File: src/rtl/celdas_pkg.sv
// celdas_pkg: shared FSM state type and default sizing for the serializer cells
package celdas_pkg;
  typedef enum logic {IDLE, SHIFT} state_t;
  localparam int WIDTH_DEF = 8;
  localparam int CNT_W_DEF = 16;
  function automatic int idx_w(input int w);
    return (w > 1) ? $clog2(w) : 1;
  endfunction
endpackage

File: src/rtl/contador_bits.sv
// contador_bits: loadable down-counter with zero flag (bit index of the serializer)
module contador_bits #(
  parameter int W = 3
) (
  input  logic         clk,
  input  logic         rst,
  input  logic         load,
  input  logic [W-1:0] load_val,
  input  logic         dec,
  output logic [W-1:0] cnt,
  output logic         zero
);
  always_ff @(posedge clk)
    if (rst) cnt <= '0;
    else if (load) cnt <= load_val;
    else if (dec) cnt <= cnt - 1'b1;
  assign zero = (cnt == '0);
endmodule

File: src/rtl/serializador_l.sv
// serializador_l: parallel-to-serial converter, MSB first, with first/last bit flags
module serializador_l
  import celdas_pkg::*;
#(
  parameter int WIDTH = WIDTH_DEF,
  parameter int CNT_W = CNT_W_DEF
) (
  input  logic             clk,
  input  logic             rst,
  input  logic [WIDTH-1:0] din,
  input  logic             din_valid,
  output logic             din_ready,
  output logic             l_out,
  output logic             l_valid,
  output logic             l_first,
  output logic             l_last,
  input  logic             l_ready,
  output logic             busy,
  output logic [CNT_W-1:0] words_done
);
  localparam int IW = idx_w(WIDTH);
  state_t state, state_nx;
  logic [WIDTH-1:0] sr;
  logic [IW-1:0] idx;
  logic idx_zero, fire, take;
  assign fire = (state == IDLE) && din_valid;
  assign take = (state == SHIFT) && l_ready;
  always_comb begin
    state_nx = state;
    state_nx = (state == IDLE) ? (din_valid ? SHIFT : IDLE) : ((l_ready && idx_zero) ? IDLE : SHIFT);
  end
  always_ff @(posedge clk)
    if (rst) begin
      state <= IDLE;
      sr <= '0;
      words_done <= '0;
    end else begin
      state <= state_nx;
      if (fire) sr <= din;
      else if (take && !idx_zero) sr <= sr << 1;
      if (take && idx_zero) words_done <= words_done + 1'b1;
    end
  contador_bits #(.W(IW)) u_idx (
    .clk(clk),
    .rst(rst),
    .load(fire),
    .load_val(IW'(WIDTH - 1)),
    .dec(take && !idx_zero),
    .cnt(idx),
    .zero(idx_zero)
  );
  // l_out is masked outside SHIFT so leftover shift bits never leak onto the chain
  assign busy = (state == SHIFT);
  assign din_ready = (state == IDLE);
  assign l_valid = busy;
  assign l_out = busy & sr[WIDTH-1];
  assign l_first = busy && (idx == IW'(WIDTH - 1));
  assign l_last = busy && idx_zero;
endmodule

File: config.mk
export PLATFORM = ihp-sg13g2
export DESIGN_NAME = serializador_l
export DESIGN_NICKNAME = d
export VERILOG_FILES = /design/src/rtl/celdas_pkg.sv /design/src/rtl/contador_bits.sv /design/src/rtl/serializador_l.sv
export SDC_FILE = /design/constraint.sdc
export NUM_CORES = 1
export LEC_CHECK = 0
export ABC_CLOCK_PERIOD_IN_PS = 1300
export BUFFER_PORTS_ARGS = -buffer_cell sg13g2_buf_2
export CAP_MARGIN = 5
export CORE_MARGIN = 20
export CORE_UTILIZATION = 56
export CTS_BUF_LIST = sg13g2_buf_4 sg13g2_buf_8
export DETAILED_ROUTE_END_ITERATION = 10
export GPL_TIMING_DRIVEN = 0
export PLACE_DENSITY_LB_ADDON = 0.12
export REMOVE_ABC_BUFFERS = 1
export SETUP_SLACK_MARGIN = 0.1
export SLEW_MARGIN = 10
export SYNTH_ARGS = -nofsm -noshare
export SYNTH_HDL_FRONTEND = slang
export SYNTH_SLANG_ARGS = --single-unit
export TNS_END_PERCENT = 30
File: constraint.sdc
create_clock -name clk -period 1.3 [get_ports clk]
set_input_delay 0 -clock clk [delete_from_list [all_inputs] [get_ports clk]]
set_output_delay 0 -clock clk [all_outputs]
set_load 0.02 [all_outputs]
* Word level (Yosys, flattened, before mapping)
Index checks and enable logic that the tools add are counted.
** Word-level totals
- Logic and storage cells :: 26
- Register bits after elaboration :: 28
- Input port bits :: 12
- Output and inout port bits :: 22
** Cells by class
- Reduce and logical (&&, ||, !) cells :: 10
- Equality and inequality tests :: 1
- Add/sub/neg operators :: 2
- Muxes and demuxes :: 7
- Bitwise operators :: 2
** Operator list (number)
- adder 16 x 1 -> 16 bit (second input constant) :: 1
- 2-to-1 mux 8 bit :: 2
- logical AND 1 bit :: 7
- 2-to-1 mux 3 bit :: 2
- equality test 3 bit (second input constant) :: 1
- zero test 3 bit :: 1
- 2-to-1 mux 1 bit :: 3
- subtractor 3 x 1 -> 3 bit (second input constant) :: 1
- nonzero test 2 bit :: 1
- AND 1 bit :: 1
- zero test 1 bit :: 1
- inverter 1 bit :: 1

* Depth between registers and ports, before layout
Gate-level depths: netlist of the first run.
- Depth after elaboration :: 5
- Depth in mapped cells :: 7
- Mapped depth without buffers :: 4

* By module
A second synthesis of the first run with hierarchy kept.
** Unflattened totals
- Cells, all modules :: 158
- Area, all modules :: 2654.5 µm²
** By module, submodules not included
- serializador_l :: instances 1, seq. area each 1224.7 µm², cells an instance 137, area an instance 2327.9 µm²
- contador_bits :: instances 1, seq. area each 147.0 µm², cells an instance 21, area an instance 326.6 µm²

* Worst setup path before layout of the first run
No wires, ideal clock.
- Path kind :: flip-flop to flip-flop
- From :: register state, in the netlist busy
- To :: register words_done[11]
- Buffers on the path :: 2
- Cell stages (with the launch flop) :: 7
- Path slack :: 0.150 ns
- Arrival time :: 1.028 ns
- Data required time :: 1.178 ns
- Library setup time :: 0.122 ns
- Period minus slack after synthesis :: 1.150 ns
- Cell sequence :: dfrbpq_1 -> nand2b_1 -> or4_1 -> buf_4 -> buf_16 -> nor2b_2 -> mux2_1
** Between the ends
- Word-level cells in the longest chain between the ends :: 2
** RTL lines
- start, declared :: RTL line serializador_l.sv:22 : state_t state, state_nx;
- start signal, assigned :: RTL line serializador_l.sv:38 : state <= state_nx;
- logical AND 1 bit :: RTL line serializador_l.sv:27 : assign take = (state == SHIFT) && l_ready;
- logical AND 1 bit :: RTL line serializador_l.sv:41 : if (take && idx_zero) words_done <= words_done + 1'b1;
- end signal, assigned :: RTL line serializador_l.sv:41
- end, declared :: RTL line serializador_l.sv:19 : output logic [CNT_W-1:0] words_done
Every way passes these cells.
A chain may end at the register's enable or synchronous reset.

* Final worst setup path of the first run
- From :: register u_idx.cnt[2]
- To :: register words_done[13]
** Between the ends
- Word-level cells in the longest chain between the ends :: 2
** RTL lines
- start, declared :: RTL line contador_bits.sv:10 : output logic [W-1:0] cnt,
- start signal, assigned :: RTL line contador_bits.sv:15 : else if (load) cnt <= load_val;
- start signal, assigned :: RTL line contador_bits.sv:16 : else if (dec) cnt <= cnt - 1'b1;
- zero test 3 bit :: RTL line contador_bits.sv:17 : assign zero = (cnt == '0);
- logical AND 1 bit :: RTL line serializador_l.sv:41
Every way passes these cells.

==> summary.md, run 1 <==
| Metric | Value |
|---|---|
| Leak pwr | `0.0840 µW` |
| Clock sink total | `28` |
| Most common cell after layout, fill and taps aside | `buf_2` |
| Final cell count without fillers | `240` |
| First-pass GRT wire length | `7.53 mm` |
| Vias in the first global route | `1250` |
| Grt total ovfl | `0` |
| Hold Violations, Final | `0` |
| Initial antenna violation count | `0` |
| DR vias | `1271` |
| Max VDD drop | `3200 µV` |
| Routed length per instance | `20.8 µm` |
| Share of cells above drive strength 1 | `25.8%` |
| Worst path required time | `1.37 ns` |
| GRT Util Overall | `5.62%` |
| Max-slew headroom | `87.8%` |
| Post-synth design cell area | `2730 µm²` |
| FF+latch count, synth | `28` |
| Final slew viol count | `0` |
| Design Power | `1700 µW` |
| Pin count of the biggest net entering global routing | `9` |
| Pwr dens | `489 nW/µm²` |
| GPL Wtd Cong | `0.499` |
| CTS tree | `built` |
| Least-Margin Pin Slew | `0.306 ns` |
| Max-fanout violation count | `0` |
| FMAX | `793 MHz` |
| Netlist cell types | `31` |
| Period utilization | `97.1%` |
| CP arrival | `1.33 ns` |
| Clock Root Buffer | `buf_4` |
| Layout Area Growth over Synthesis | `27.4%` |
| Max Cap Viol | `0` |
| Num CTS Buffers | `5` |
| I/O pin cnt | `34` |
| Syn Area/Cell | `17.1 µm²` |
| Worst setup margin | `0.0382 ns` |
| Setup WS pre-CTS | `-0.246 ns` |
| Die Y | `110 µm` |
| Layout net count | `254` |
| Run status | `completed` |
| Crit-path max FO | `7` |
| Layout fillers | `192` |
| Setup crit start kind | `flip-flop` |
| Post-route antenna net violation count | `0` |
| Min Clock Period, post-route | `1.26 ns` |
| Clock-pin slew on the worst setup and hold paths | `0.05 ns` |
| DRC violations left | `0` |
| Tap cells | `0` |
| Warnings from Yosys | `1` |
| Initial Util | `61.1%` |
| Port Buffer Count | `33` |
| Post-Route WL | `4.99 mm` |
| Detailed Place HPWL | `3.71 mm` |
| Cells after DPL | `221` |
| CTS H-tree lvls | `2` |
| CP endpoint kind | `flip-flop` |
| RSZ-0062 raised after global routing | `yes` |
| Skew-Pair Late Insertion Delay | `0.19 ns` |
| Buffer depth of the longest clock path | `2` |
| Area of the die | `12100 µm²` |
| Cells after Synth | `160` |
| Worst hold margin | `0.00723 ns` |
| Core Area | `4470 µm²` |
| Row count | `17` |
| Most frequent cells in the layout | `buf_2, nor2_1, tiehi` |
| Die width | `110 µm` |
| Sum Neg Setup Slack | `0 ns` |
| WS Path Type | `flip-flop to flip-flop` |
| First-pass DRT Iterations | `4` |
| Drt first-iter violations | `76` |
| Clk_skew | `0.00323 ns` |
| Vias per cell | `5.30` |
| Setup Viol. Count Final | `0` |
| Sequential-to-total area share from yosys stat | `50.2%` |
| # diodes | `0` |
| Hold WC Path Type | `primary input to flip-flop` |
## critical path, cell delays in order (launching register included)
cell and delay [ns]:
dfrbpq_2 0.20, or2_2 0.15, buf_8 0.09, or4_1 0.23, buf_8 0.10, buf_4 0.08
or4_1 0.20, a21oi_2 0.08
## power breakdown
| group | switching (µW) | internal, µW |
|---|---|---|
| clock network | 165 | 142 |
| registers | 14.9 | 1210 |
| logic | 91.1 | 81.4 |
## synth_stat cells, drive strengths merged
library cell / count / area [µm²]
o21ai: 8 / 72.6
dfrbpq: 28 / 1370
xnor2: 7 / 102
nand3: 3 / 27.2
nand2: 8 / 58.1
or2: 1 / 10.9
inv: 5 / 27.2
nor3: 11 / 99.8
nor4: 2 / 21.8
nand3b: 1 / 12.7
a22oi: 1 / 10.8
buf: 10 / 136
tiehi: 1 / 7.26
nor2: 28 / 203
nor2b: 4 / 39.9
a21oi: 13 / 118
or4: 2 / 29.0
nand2b: 2 / 18.1
mux2: 9 / 163
nand4: 3 / 32.7
and4: 2 / 30.8
a21o: 1 / 12.7
and2: 3 / 27.2
or3: 7 / 99.8
## registers in the layout (all words and copies together), names as in the netlist
signal / count
busy: 1
sr: 8
u_idx.cnt: 3
words_done: 16
## final timing paths
path | startpoint | to | slack, ns | cells after the start
setup reg to reg | u_idx.cnt[2] | words_done[13] | 0.04 | 7
hold reg to reg | sr[0] | sr[0] | 0.32 | 2
setup / recovery | u_idx.cnt[2] | words_done[13] | 0.04 | 7
hold / removal | din[0] | sr[0] | 0.007 | 3
## layout make-up
class	instances	area, µm²	area share (%)
clock buffers	5	72.6	2.08
repair buffers	58	586	16.8
tie cells	28	203	5.84
inverters	5	27.2	0.782
flip-flops and latches	28	1380	39.7
multi-input cells	116	1210	34.8
## per-stage QoR
| stage | cell area [µm²] | util [%] |
|---|---|---|
| 6_report | 3480 | 77.8 |
| 3_5_place_dp | 3170 | 70.9 |
| 5_1_grt | 3480 | 77.8 |
| 4_1_cts | 3390 | 75.8 |
| 2_1_floorplan | 2790 | - |
| 3_3_place_gp | 3090 | 69.1 |
## cells by family after synthesis
group	share of synthesized area [%]
and+or+nand+nor	26.0
xor gates and xnor gates	3.72
buffers and inverters	5.98
other	0.266
AOI/OAI and AO/OA	7.83
muxes	5.98
DFF	50.2
## what timing repair did
item / 4_1_cts / 5_1_grt
pin swaps: 2 / 5
endpoints found under the hold margin: 1 / 0
resized for setup: 16 / 6
setup buffers: 7 / 6
hold buffers: 1 / 0
endpoints found under the setup margin: 18 / 17
## layer usage
metal	vias up	routed length, µm	global-route usage (%)
Metal5	-	0	0
Metal1	702	-	-
Metal4	0	139	0
Metal3	26	1900	7.80
Metal2	543	2940	15.8
No activity file was read; power rests on OpenSTA's default activity.
==> inputs of run 2 (changes only) <==
--- a/config.mk
+++ b/config.mk
@@ -5,11 +5,12 @@
 export SDC_FILE = /design/constraint.sdc
 export NUM_CORES = 1
 export LEC_CHECK = 0
-export ABC_CLOCK_PERIOD_IN_PS = 1300
+export ABC_CLOCK_PERIOD_IN_PS = 1150
 export BUFFER_PORTS_ARGS = -buffer_cell sg13g2_buf_2
 export CAP_MARGIN = 5
+export CORE_ASPECT_RATIO = 0.75
 export CORE_MARGIN = 20
-export CORE_UTILIZATION = 56
+export CORE_UTILIZATION = 51
 export CTS_BUF_LIST = sg13g2_buf_4 sg13g2_buf_8
 export DETAILED_ROUTE_END_ITERATION = 10
 export GPL_TIMING_DRIVEN = 0
==> constraint.sdc (replaced) <==
create_clock -name clk -period 1.15 [get_ports clk]
set_input_delay 0 -clock clk [delete_from_list [all_inputs] [get_ports clk]]
set_output_delay 0 -clock clk [all_outputs]
set_load 0.02 [all_outputs]
==> run 2 against run 1 <==
  * The run now ends with negative setup slack unresolved
  * Wire length rose by 14%
  * Die area grew 6.7%
  * Combinational power up 27%
  * Largest power group unchanged
  * Critical path depth stayed put
  * Sequential power increased by 13%
  * Worst hold slack better by 0.081 ns
  * First-iteration DRC count shrank 33%
  * Sequential share of layout area shrank 0.47 points
  * Cell area rose by 1.7%
==> summary.md, run 2 (same netlist as run 1, synthesis figures left out) <==
| Metric | Value |
|---|---|
| I/O pin cnt | `34` |
| Detailed Place HPWL | `4.21 mm` |
| Max reg flops | `16` |
| Least-Margin Pin Slew | `0.245 ns` |
| Vias in the first global route | `1323` |
| CTS H-tree lvls | `2` |
| Layout net count | `254` |
| Final slew viol count | `0` |
| Core Area | `5080 µm²` |
| Metal4 wire length | `178 µm` |
| Setup crit start kind | `flip-flop` |
| Comb power frac | `11.1%` |
| Reg2reg setup slack | `-0.05 ns` |
| Sequential power share | `70.1%` |
| CP endpoint kind | `flip-flop` |
| Switching power | `342 µW` |
| Metal3 routed WL | `2.16 mm` |
| CP arrival | `1.28 ns` |
| Layout Area Growth over Synthesis | `29.6%` |
| Crit-path max FO | `8` |
| Max-fanout violation count | `0` |
| Clk_skew | `0.00257 ns` |
| Pwr dens | `556 nW/µm²` |
| Cells after DPL | `221` |
| Hold Violations, Final | `0` |
| Clock sink total | `28` |
| Min Clock Period, post-route | `1.20 ns` |
| Most common cell after layout, fill and taps aside | `buf_2` |
| Register with the most flip-flops | `words_done` |
| Setup Viol. Count Final | `7` |
| Sw frac | `17.4%` |
| Area of the die | `12900 µm²` |
| Pint | `1630 µW` |
| Routed length per instance | `23.6 µm` |
| DRC violations left | `0` |
| Pin count of the biggest net entering global routing | `9` |
| WS Path Type | `flip-flop to flip-flop` |
| Port Buffer Count | `33` |
| Final cell count without fillers | `240` |
| Clock-pin slew on the worst setup and hold paths | `0.05 ns` |
| Clock Root Buffer | `buf_4` |
| Skew-Pair Late Insertion Delay | `0.20 ns` |
| FMAX | `836 MHz` |
| Clock share of power | `18.8%` |
| Row count | `16` |
| GRT Util Overall | `6.16%` |
| # diodes | `0` |
| Setup WS pre-CTS | `-0.396 ns` |
| Layout fillers | `254` |
| Drt first-iter violations | `51` |
| Initial Util | `53.8%` |
| Max VDD drop | `4460 µV` |
| Worst setup margin | `-0.0460 ns` |
| CTS tree | `built` |
| Tap cells | `0` |
| Most frequent cells in the layout | `buf_2, tiehi, nor2_1` |
| Grt total ovfl | `0` |
| Multi-input logic area | `1250 µm²` |
| Leak pwr | `0.114 µW` |
| Post-route antenna net violation count | `0` |
| Post-Route WL | `5.68 mm` |
| First-pass GRT wire length | `8.74 mm` |
| RSZ-0062 raised after global routing | `yes` |
| Die width | `125 µm` |
| Initial antenna violation count | `0` |
| Violated checks | `negative setup slack` |
| Vias per cell | `5.58` |
| Num CTS Buffers | `5` |
| Die Y | `103 µm` |
| Max Cap Viol | `0` |
| Sequential cell area | `1390 µm²` |
| Run status | `finished, violations left` |
| First-pass DRT Iterations | `4` |
| Hold WC Path Type | `primary input to flip-flop` |
| DR vias | `1340` |
| Worst path required time | `1.23 ns` |
| Buffer depth of the longest clock path | `2` |
| GPL Wtd Cong | `0.509` |
| Metal2 Routed Length | `3.34 mm` |
| Period utilization | `104%` |
| Share of cells above drive strength 1 | `31.3%` |
| Max-slew headroom | `90.2%` |
| Largest regs | `words_done x16, sr x8, u_idx.cnt x3` |
run 2: cell count changes in the layout (fill, tap and decap cells not counted), sizes merged:
cell / before / now
dlygate4sd3: 1 / 2
buf: 62 / 61
run 2: per-stage QoR:
stage | hold slack (ns) | util (%) | TNS [ns] | cell area [µm²] | power [µW]
after floorplan | 0.0527 | - | -1.31 | 2790 | 1500
after global placement | 0.184 | 60.9 | -2.49 | 3090 | 1550
after detailed placement | 0.192 | 62.4 | -3.61 | 3170 | 1570
after CTS | 0.0829 | 68.6 | -0.0628 | 3480 | 1960
after global routing | 0.0853 | 69.7 | -0.522 | 3540 | 2040
final | 0.0883 | 69.7 | -0.188 | 3540 | 1970
run 2: critical path, stage by stage, from the launching register on:
cell and delay, ns:
dfrbpq_2 0.19, or2_2 0.15, buf_8 0.08, or4_1 0.23
buf_8 0.10, buf_16 0.08, or4_1 0.19, a21oi_2 0.07
run 2: power by group through the flow:
stage	sequential (µW)	clock [µW]	combinational [µW]
2_1_floorplan	1400	0	100
3_3_place_gp	1400	0	151
3_5_place_dp	1400	0	170
4_1_cts	1380	380	203
5_1_grt	1380	417	240
6_report	1380	370	219
run 2: cell type report:
class / count / share of cell area (%)
clock buffer: 5 / 2.05
inverter: 5 / 0.768
multi-input combinational: 116 / 35.3
sequential: 28 / 39.2
tie: 28 / 5.74
timing repair buffer: 58 / 16.9
run 2: final timing paths:
path / cells past startpoint / end / start
setup reg to reg: 7 / words_done[13] / u_idx.cnt[2]
setup / recovery: 7 / words_done[13] / u_idx.cnt[2]
hold reg to reg: 2 / sr[0] / sr[0]
hold / removal: 4 / sr[7] / din[7]
run 2: what timing repair did:
action / 4_1_cts / 5_1_grt
hold endpoints to repair: 3 / 0
endpoints found under the setup margin: 23 / 18
pin swaps: 5 / 6
gates resized for setup: 26 / 10
hold buffers: 2 / 0
setup buffers: 10 / 2
run 2: layer usage:
metal	share of wire (%)	GRT usage (%)	vias to the layer above
Metal5	0	0	-
Metal4	3.1	0	0
Metal3	38	8.14	33
Metal2	59	17.8	605
Metal1	-	-	702
